File: src/rtl/sdpram_burst_reader.sv
// sdpram_burst_reader
// Read-side master for a simple dual-port RAM. It takes a burst command
// (start address and length) and drives the RAM read port. It absorbs the
// RAM's one-cycle read latency, then streams the words out on a
// valid/ready interface that carries a last-beat marker.
// A 4-entry output FIFO decouples the RAM from downstream backpressure.
// Reads are only issued when there is guaranteed room for their data.

module sdpram_burst_reader #(
  parameter int DATA_WIDTH = 32,
  parameter int WORD_DEPTH = 2
) (
  input  logic                  clk,
  input  logic                  resetn,
  // burst command
  input  logic                  cmd_valid,
  output logic                  cmd_ready,
  input  logic [WORD_DEPTH-1:0] cmd_addr,
  input  logic [WORD_DEPTH:0]   cmd_len,
  // RAM read port
  output logic                  ram_enb,
  output logic [WORD_DEPTH-1:0] ram_addrb,
  input  logic [DATA_WIDTH-1:0] ram_doutb,
  // output stream
  output logic                  m_valid,
  input  logic                  m_ready,
  output logic [DATA_WIDTH-1:0] m_data,
  output logic                  m_last,
  // status
  output logic                  busy,
  output logic                  done
);

  localparam int FIFO_DEPTH = 4;
  localparam int PTR_W      = 2;
  localparam int CNT_W      = 3;
  localparam int LEN_W      = WORD_DEPTH + 1;

  typedef enum logic [1:0] {
    ST_IDLE  = 2'd0,
    ST_READ  = 2'd1,
    ST_DRAIN = 2'd2
  } state_t;

  // control state
  state_t                state_q;
  logic [WORD_DEPTH-1:0] addr_q;        // next address to read
  logic [WORD_DEPTH-1:0] ram_addrb_q;
  logic                  ram_enb_q;     // read presented to the RAM this cycle
  logic                  cap_q;         // RAM data for last cycle's read is on doutb now
  logic [LEN_W-1:0]      issue_rem_q;   // reads still to be issued
  logic [LEN_W-1:0]      beats_rem_q;   // beats still to be handed downstream

  // output FIFO
  logic [DATA_WIDTH-1:0] fifo_mem_q [FIFO_DEPTH];
  logic [PTR_W-1:0]      wr_ptr_q, wr_ptr_d;
  logic [PTR_W-1:0]      rd_ptr_q, rd_ptr_d;
  logic [CNT_W-1:0]      fifo_count_q, fifo_count_d;

  // datapath helpers
  logic [CNT_W-1:0]      in_flight;
  logic [CNT_W-1:0]      occupancy;
  logic                  cmd_fire;
  logic                  issue;
  logic                  push;
  logic                  pop;
  logic                  last_pop;
  logic                  drain_done;

  // Reads whose data has not reached the FIFO yet: one sitting on the RAM
  // port and one whose data is on doutb waiting to be written.
  assign in_flight = CNT_W'(ram_enb_q) + CNT_W'(cap_q);
  assign occupancy = fifo_count_q + in_flight;

  assign cmd_ready = (state_q == ST_IDLE);
  assign busy      = (state_q != ST_IDLE);
  assign cmd_fire  = cmd_valid && cmd_ready;

  // Only issue while the FIFO plus everything in flight still leaves a slot,
  // so the FIFO can never overflow whatever the consumer does.
  assign issue = (state_q == ST_READ) && (issue_rem_q != '0)
                 && (occupancy < CNT_W'(FIFO_DEPTH));

  // doutb is only meaningful the cycle after a read; otherwise it is ignored.
  assign push = cap_q;

  assign m_valid  = (fifo_count_q != '0);
  assign m_data   = fifo_mem_q[rd_ptr_q];
  assign m_last   = m_valid && (beats_rem_q == LEN_W'(1));
  assign pop      = m_valid && m_ready;
  assign last_pop = pop && m_last;

  // A zero-length burst reaches DRAIN with nothing to send and finishes at once.
  assign drain_done = (state_q == ST_DRAIN) && (last_pop || (beats_rem_q == '0));
  assign done       = drain_done;

  assign ram_enb   = ram_enb_q;
  assign ram_addrb = ram_addrb_q;

  // FIFO pointer and occupancy next-state
  always_comb begin
    wr_ptr_d     = wr_ptr_q;
    rd_ptr_d     = rd_ptr_q;
    fifo_count_d = fifo_count_q;
    if (push) begin
      wr_ptr_d = wr_ptr_q + PTR_W'(1);
    end
    if (pop) begin
      rd_ptr_d = rd_ptr_q + PTR_W'(1);
    end
    unique case ({push, pop})
      2'b10:   fifo_count_d = fifo_count_q + CNT_W'(1);
      2'b01:   fifo_count_d = fifo_count_q - CNT_W'(1);
      default: fifo_count_d = fifo_count_q;
    endcase
  end

  // FIFO storage and pointers; reset empties it so nothing stale is ever shown
  always_ff @(posedge clk or negedge resetn) begin
    if (!resetn) begin
      for (int i = 0; i < FIFO_DEPTH; i++) begin
        fifo_mem_q[i] <= '0;
      end
      wr_ptr_q     <= '0;
      rd_ptr_q     <= '0;
      fifo_count_q <= '0;
    end else begin
      if (push) begin
        fifo_mem_q[wr_ptr_q] <= ram_doutb;
      end
      wr_ptr_q     <= wr_ptr_d;
      rd_ptr_q     <= rd_ptr_d;
      fifo_count_q <= fifo_count_d;
    end
  end

  // Burst FSM with the registered RAM port, read-issue and beat counters
  always_ff @(posedge clk or negedge resetn) begin
    if (!resetn) begin
      state_q     <= ST_IDLE;
      addr_q      <= '0;
      ram_addrb_q <= '0;
      ram_enb_q   <= 1'b0;
      cap_q       <= 1'b0;
      issue_rem_q <= '0;
      beats_rem_q <= '0;
    end else begin
      ram_enb_q <= issue;
      cap_q     <= ram_enb_q;

      if (issue) begin
        ram_addrb_q <= addr_q;
        addr_q      <= addr_q + WORD_DEPTH'(1);   // wraps around the RAM
        issue_rem_q <= issue_rem_q - LEN_W'(1);
      end

      if (cmd_fire) begin
        beats_rem_q <= cmd_len;
      end else if (pop) begin
        beats_rem_q <= beats_rem_q - LEN_W'(1);
      end

      unique case (state_q)
        ST_IDLE: begin
          if (cmd_fire) begin
            addr_q      <= cmd_addr;
            issue_rem_q <= cmd_len;
            state_q     <= (cmd_len != '0) ? ST_READ : ST_DRAIN;
          end
        end
        ST_READ: begin
          if (issue && (issue_rem_q == LEN_W'(1))) begin
            state_q <= ST_DRAIN;
          end
        end
        ST_DRAIN: begin
          if (drain_done) begin
            state_q <= ST_IDLE;
          end
        end
        default: state_q <= ST_IDLE;
      endcase
    end
  end

endmodule
File: config.mk
export PLATFORM = ihp-sg13g2
export DESIGN_NAME = sdpram_burst_reader
export DESIGN_NICKNAME = d
export VERILOG_FILES = /design/src/rtl/sdpram_burst_reader.sv
export SDC_FILE = /design/constraint.sdc
export NUM_CORES = 1
export LEC_CHECK = 0
export BUFFER_PORTS_ARGS = -buffer_cell sg13g2_buf_2
export CAP_MARGIN = 20
export CORE_MARGIN = 20
export CORE_UTILIZATION = 53
export CTS_BUF_LIST = sg13g2_buf_4 sg13g2_buf_8
export CTS_CLUSTER_SIZE = 4
export DETAILED_ROUTE_END_ITERATION = 10
export GPL_ROUTABILITY_DRIVEN = 0
export PLACE_DENSITY_LB_ADDON = 0.08
export SYNTH_ARGS = -nofsm -noshare
export SYNTH_HDL_FRONTEND = slang
export SYNTH_SLANG_ARGS = --single-unit
File: constraint.sdc
create_clock -name clk -period 1.2 [get_ports clk]
set_clock_uncertainty 0.2 [all_clocks]
set_input_delay 0.06 -clock clk [delete_from_list [all_inputs] [get_ports clk]]
set_output_delay 0.06 -clock clk [all_outputs]
set_load 0.05 [all_outputs]
==> impl_metrics.csv, run 1 <==
group,metric,value,unit
finish,nFillCells,859,
die,taps,0,
detailed_routing,drt_first_pass_iters,4,
clocking,cts-root-buf,"buf_8",
sta,slew_viol_final,0,
detailed_routing,vias_per_cell,6.187,
setup_path,cp.required,940,ps
sta,tightest_slew,221.6,ps
power_and_ir_drop,p_seq_frac,0.437,
detailed_routing,vias,4170,
outcome,failed_checks,"max-fanout violations, negative setup slack",
clocking,cts_tree,"built",
place,io_buffers,80,
setup_path,critPathMaxFanout,5,
run,drv_cap,0,
clocking,clock_sinks,149,
yosys,synth.top_cell.area_share,0.6040,
clocking,clock_latency,300,ps
place,pre_cts_ws,-1.888,ps
sta,finalSetupViolations,41,
die,rows,39,
yosys,ys_ff_latch,149,
finish,final_common_cell,"dfrbpq_1",
power_and_ir_drop,internal-power,0.01867,W
sta,drv_fanout,1,
global_routing,antenna_found_initial,0,
yosys,syn_inst,426,
power_and_ir_drop,pwr-share-comb,0.384,
setup_path,end_kind,"primary output",
sta,holdWs,34.59,ps
global_routing,grt_max_degree,17,
sta,setup_tns,-2777,ps
power_and_ir_drop,leakage,547.4,nW
power_and_ir_drop,powerDensity,1568,mW/mm2
detailed_routing,drtIter0Drc,154,
yosys,synth_nets,467,
sta,clock.fmax,0.7701,GHz
die,dieWidth,191.0,um
detailed_routing,finalWirelength,20.45,mm
finish,final_cells,674,
die,die_area,0.03648,mm2
global_routing,gr-total-overflow,0,
finish,drive_above_1_share,0.3086,
detailed_routing,dr_wl_metal4,99,um
clocking,clk_path_buf_depth,3,
finish,mostFrequentLayoutCells,"143 x dfrbpq_1, 129 x mux2_1, 93 x buf_8",
global_routing,grt_use_total,0.07770,
yosys,synth.yosys.warnings,1,
sta,min_period_over_period,1.082,
die,core,0.02222,mm2
detailed_routing,drc,0,
sta,min_period,1299,ps
power_and_ir_drop,switching_share,0.2638,
detailed_routing,drtAntennaViolNets,0,
die,ios,81,
clocking,numCtsBuffers,49,
yosys,yosys_most_used_dff,"dfrbpq_1",
global_routing,grt_pass1_wl,32.67,mm
sta,setup_ws,-98.53,ps
place,dp.cells,553,
sta,rsz0062_at_grt,"yes",
detailed_routing,top_layer,"Metal4",
yosys,mappedNetlistArea,0.01209,mm2
yosys,synth_area_leaders,"dfrbpq_1 60%, mux2_1 19%, mux4_1 10%, buf_2 1.3%, xnor2_1 1.2%",
detailed_routing,metal2Wirelength,11.34,mm
clocking,clkSlewWorstSetupHoldPaths,30,ps
finish,area_growth,33.82,%
yosys,synth_area_per_cell,28.37,um2
global_routing,grt_pass1_vias,4788,
finish,fin_util,0.7279,
yosys,synth.yosys.seq_area_share,0.6040,
clocking,htreeDepth,5,
power_and_ir_drop,p_switching,0.006688,W
finish,nNetsFinal,705,
detailed_routing,dr_wl_metal3,9.012,mm
yosys,yosysUniqueCellTypes,32,
power_and_ir_drop,max-vdd-ir-drop,31.88,mV
setup_path,crit_type,"flop to primary output",
setup_path,critical_path_arrival,1040,ps
setup_path,start_kind,"flop",
outcome,run_status,"finished with violations",
power_and_ir_drop,clkPwrFrac,0.179,
yosys,yosysTopAreaCell,"dfrbpq_1",
detailed_routing,wl_per_cell,30.35,um
die,die-height,191.0,um
place,place_hpwl,14.42,mm
worst_hold_path,hold_path_class,"flop to flop",
sta,slew_headroom,0.9116,
die,start_util,0.5439,
sta,report.final.hold_viol_count,0,
finish,antennaDiodeCount,0,
[layer usage]
metal / up-vias / global-route usage
Metal4: 0 / 0
Metal5: - / 0
Metal1: 2213 / -
Metal3: 19 / 0.1245
Metal2: 1938 / 0.1943
[final cells by class]
| type | count | area, um2 | area share |
|---|---|---|---|
| clock inverters | 12 | 65.32 | 0.004039 |
| inverters | 7 | 38.10 | 0.002356 |
| flip-flops and latches | 149 | 7310 | 0.4520 |
| multi-input cells | 239 | 4436 | 0.2743 |
| repair buffers | 218 | 3168 | 0.1959 |
| clock buffers | 49 | 1156 | 0.07146 |
[critical path, cell delays in order, from the launching register on]
cell,delay [ps]
dfrbpq_2,200
buf_8,100
buf_16,80
mux4_1,250
buf_8,110
[state kept, by name, summed over array words and instances, names as in the netlist]
signal / flops
addr_q: 2
beats_rem_q: 3
cap_q: 1
fifo_count_q: 3
fifo_mem_q: 128
issue_rem_q: 3
ram_addrb: 2
ram_enb: 1
rd_ptr_q: 2
state_q: 2
wr_ptr_q: 2
[power by group through the flow]
stage                     Clock [W]  Sequential, W  Combinational, W
after CTS                   0.00460         0.0111           0.00950
final                       0.00454         0.0111           0.00974
after global routing        0.00482         0.0113            0.0103
after detailed placement          0         0.0111           0.00841
after floorplan                   0         0.0109           0.00626
after global placement            0         0.0111           0.00834
[logic make-up after synthesis]
| kind of cell | Yosys count | share of synthesized area |
|---|---|---|
| xor+xnor | 13 | 0.01561 |
| flops | 149 | 0.6040 |
| simple gates | 45 | 0.03528 |
| compound gates | 16 | 0.01366 |
| mux | 165 | 0.3012 |
| buf+inv | 38 | 0.03033 |
[final timing paths]
kind / from / endpoint / slack (ps) / cells past startpoint
worst max register to register: fifo_count_q[0]$_DFFE_PN0P_ / ram_addrb[1]$_DFFE_PN0P_ / -60 / 6
worst max-delay path: rd_ptr_q[0]$_DFFE_PN0P_ / m_data[23] / -100 / 4
max in group asynchronous: resetn / fifo_mem_q[80]$_DFFE_PN0P_ / 210 / 4
worst min-delay path: ram_enb$_DFF_PN0_ / cap_q$_DFF_PN0_ / 30 / 0
worst min register to register: ram_enb$_DFF_PN0_ / cap_q$_DFF_PN0_ / 30 / 0
min in group asynchronous: resetn / fifo_mem_q[3]$_DFFE_PN0P_ / 190 / 2
[cells in the mapped netlist (all sizes together) (2+ instances only)]
cell      n
a21oi     9
a221oi    2
buf      31
dfrbpq  149
inv       7
mux2    133
mux4     32
nand2    10
nand3     3
nand3b    2
nand4     2
nor2      9
nor2b     3
nor3     10
o21ai     4
or3       2
xnor2    10
xor2      3
[repair_timing]
action / CTS / global route
hold buffers: 40 / 0
resized for setup: 57 / 17
endpoints found under the hold margin: 154 / 0
setup endpoints to repair: 38 / 91
pin swaps: 5 / 4
setup buffers: 15 / 8
[per-stage QoR]
stage               instance area [um2]  total power [W]
floorplan                         12110          0.01712
CTS                               16020          0.02519
finish                            16170          0.02536
detailed placement                13660          0.01954
global placement                  13660          0.01940
global route                      16170          0.02639
Power figures use the tool's default switching activity.
==> inputs of run 2 (changes only) <==
--- a/config.mk
+++ b/config.mk
@@ -14,6 +14,7 @@
 export DETAILED_ROUTE_END_ITERATION = 10
 export GPL_ROUTABILITY_DRIVEN = 0
 export PLACE_DENSITY_LB_ADDON = 0.08
+export REMOVE_ABC_BUFFERS = 1
 export SYNTH_ARGS = -nofsm -noshare
 export SYNTH_HDL_FRONTEND = slang
 export SYNTH_SLANG_ARGS = --single-unit
==> constraint.sdc (replaced) <==
create_clock -name clk -period 1.2 [get_ports clk]
set_clock_uncertainty 0.2 [all_clocks]
set_input_delay 0.3 -clock clk [delete_from_list [all_inputs] [get_ports clk]]
set_output_delay 0.3 -clock clk [all_outputs]
set_load 0.05 [all_outputs]
==> run 2 against run 1 <==
Compared with the run above: the flow still finishes with violations (max-fanout violations, negative setup slack); clock power about the same; register-to-register slack got worse by 200 ps; sequential cell count unchanged; via count increased by 2.6%; clock-buffer cell count unchanged; sequential power about the same; sequential share of layout area decreased by 1.0 points; power increased by 2.8%; largest power group unchanged.
==> impl_metrics.csv, run 2 (synthesis gave the netlist of run 1 again) <==
group,metric,value,unit
sta,tightest_slew,226.2,ps
clocking,cts-root-buf,"buf_8",
detailed_routing,drc,0,
power_and_ir_drop,leakage,539.8,nW
power_and_ir_drop,max-vdd-ir-drop,60.43,mV
detailed_routing,vias,4278,
place,place_hpwl,15.32,mm
global_routing,gr-total-overflow,0,
setup_path,path_buf_inv,3,
global_routing,antenna_found_initial,0,
sta,setup_ws,-358.7,ps
global_routing,grt_pass1_wl,33.72,mm
detailed_routing,finalWirelength,21.87,mm
sta,report.final.hold_viol_count,0,
finish,drive_above_1_share,0.3477,
sta,min_period_over_period,1.299,
finish,fin_area,0.01654,mm2
die,dieWidth,191.0,um
setup_path,critical_path.slowest_cell,"mux4_1",
finish,final_cells,673,
clocking,numCtsBuffers,49,
finish,mostFrequentLayoutCells,"142 x dfrbpq_1, 129 x mux2_1, 97 x buf_8",
die,ios,81,
setup_path,cp.required,700,ps
setup_path,critPathMaxFanout,8,
sta,finalSetupViolations,47,
setup_path,critical_path_arrival,1060,ps
setup_path,cp_top_family,"buffers and inverters",
sta,rsz0062_at_grt,"yes",
place,dpl_cell_area,0.01395,mm2
global_routing,grt_max_degree,17,
outcome,run_status,"finished with violations",
detailed_routing,drtAntennaViolNets,0,
sta,min_period,1559,ps
setup_path,cp_common_cell,"buf_16",
detailed_routing,vias_per_cell,6.357,
setup_path,crit_type,"flop to primary output",
power_and_ir_drop,power,0.02607,W
place,dp.cells,564,
setup_path,end_kind,"primary output",
outcome,failed_checks,"max-fanout violations, negative setup slack",
finish,largest_register,"fifo_mem_q",
finish,antennaDiodeCount,0,
finish,nNetsFinal,705,
finish,nFillCells,820,
finish,multi_input_area,0.004467,mm2
die,die_area,0.03648,mm2
die,taps,0,
finish,seq_area,0.007312,mm2
setup_path,crit_chain,"buf_16 > buf_16 > mux4_1 > buf_4",
place,io_buffers,80,
setup_path,start_kind,"flop",
place,pre_cts_ws,-117.2,ps
sta,slew_headroom,0.9098,
clocking,clock_latency,300,ps
die,rows,39,
die,die-height,191.0,um
finish,largest_reg_flops,128,
sta,drv_fanout,1,
detailed_routing,wl_per_cell,32.49,um
finish,fin_util,0.7445,
power_and_ir_drop,powerDensity,1576,mW/mm2
worst_hold_path,hold_path_class,"input port to flop",
global_routing,grt_use_total,0.08121,
detailed_routing,drt_first_pass_iters,4,
clocking,clock_sinks,149,
clocking,clk_path_buf_depth,3,
clocking,cts_tree,"built",
detailed_routing,drtIter0Drc,184,
die,start_util,0.5439,
global_routing,grt_pass1_vias,4861,
setup_path,critPathMaxStageDelay,230,ps
die,core,0.02222,mm2
clocking,clkSlewWorstSetupHoldPaths,30,ps
sta,clock.fmax,0.6415,GHz
finish,final_common_cell,"dfrbpq_1",
sta,slew_viol_final,0,
clocking,htreeDepth,5,
run,drv_cap,0,
finish,area_growth,36.87,%
## run 2: per-stage QoR
| stage | hold slack [ps] | setup TNS, ps |
|---|---|---|
| finish | 19.08 | -13540 |
| global route | 1.161 | -16620 |
| CTS | 0.3937 | -12870 |
| detailed placement | 97.71 | -4012 |
| global placement | 80.15 | -2778 |
| floorplan | 94.30 | -107620 |
## run 2: routing by layer
metal / vias to the layer above / global-route usage / wire length (um)
Metal5: - / 0 / 0
Metal4: 0 / 0 / 257
Metal3: 45 / 0.1258 / 9380
Metal2: 2019 / 0.2087 / 12230
Metal1: 2214 / - / -
## run 2: worst paths after layout
| path | startpoint | endpoint | slack [ps] | cells past startpoint |
|---|---|---|---|---|
| min in group asynchronous | resetn | fifo_mem_q[25]$_DFFE_PN0P_ | 190 | 2 |
| worst max-delay path | rd_ptr_q[0]$_DFFE_PN0P_ | m_data[29] | -360 | 4 |
| worst min register to register | wr_ptr_q[0]$_DFFE_PN0P_ | wr_ptr_q[0]$_DFFE_PN0P_ | 110 | 1 |
| worst max register to register | fifo_count_q[0]$_DFFE_PN0P_ | state_q[0]$_DFFE_PN0P_ | -260 | 9 |
| worst min-delay path | ram_doutb[24] | fifo_mem_q[24]$_DFFE_PN0P_ | 20 | 2 |
| max in group asynchronous | resetn | fifo_mem_q[125]$_DFFE_PN0P_ | 240 | 4 |
## run 2: final cells by class
cell class,instances,area share
timing repair buffer,218,0.2120
clock buffer,49,0.06987
inverter,7,0.002413
clock inverter,11,0.003620
multi-input combinational,239,0.2700
sequential,149,0.4420
## run 2: what timing repair did
item	in CTS	in global routing
hold buffers	21	7
pin swaps	8	10
setup buffers	12	13
endpoints found under the setup margin	90	132
gates resized for setup	78	35
endpoints found under the hold margin	30	14
## run 2: report_power, final
group          total [W]  internal [W]  switching, W
clock            0.00456       0.00301       0.00155
combinational     0.0104       0.00594       0.00445
sequential        0.0111        0.0102      0.000929
total             0.0261        0.0191       0.00693
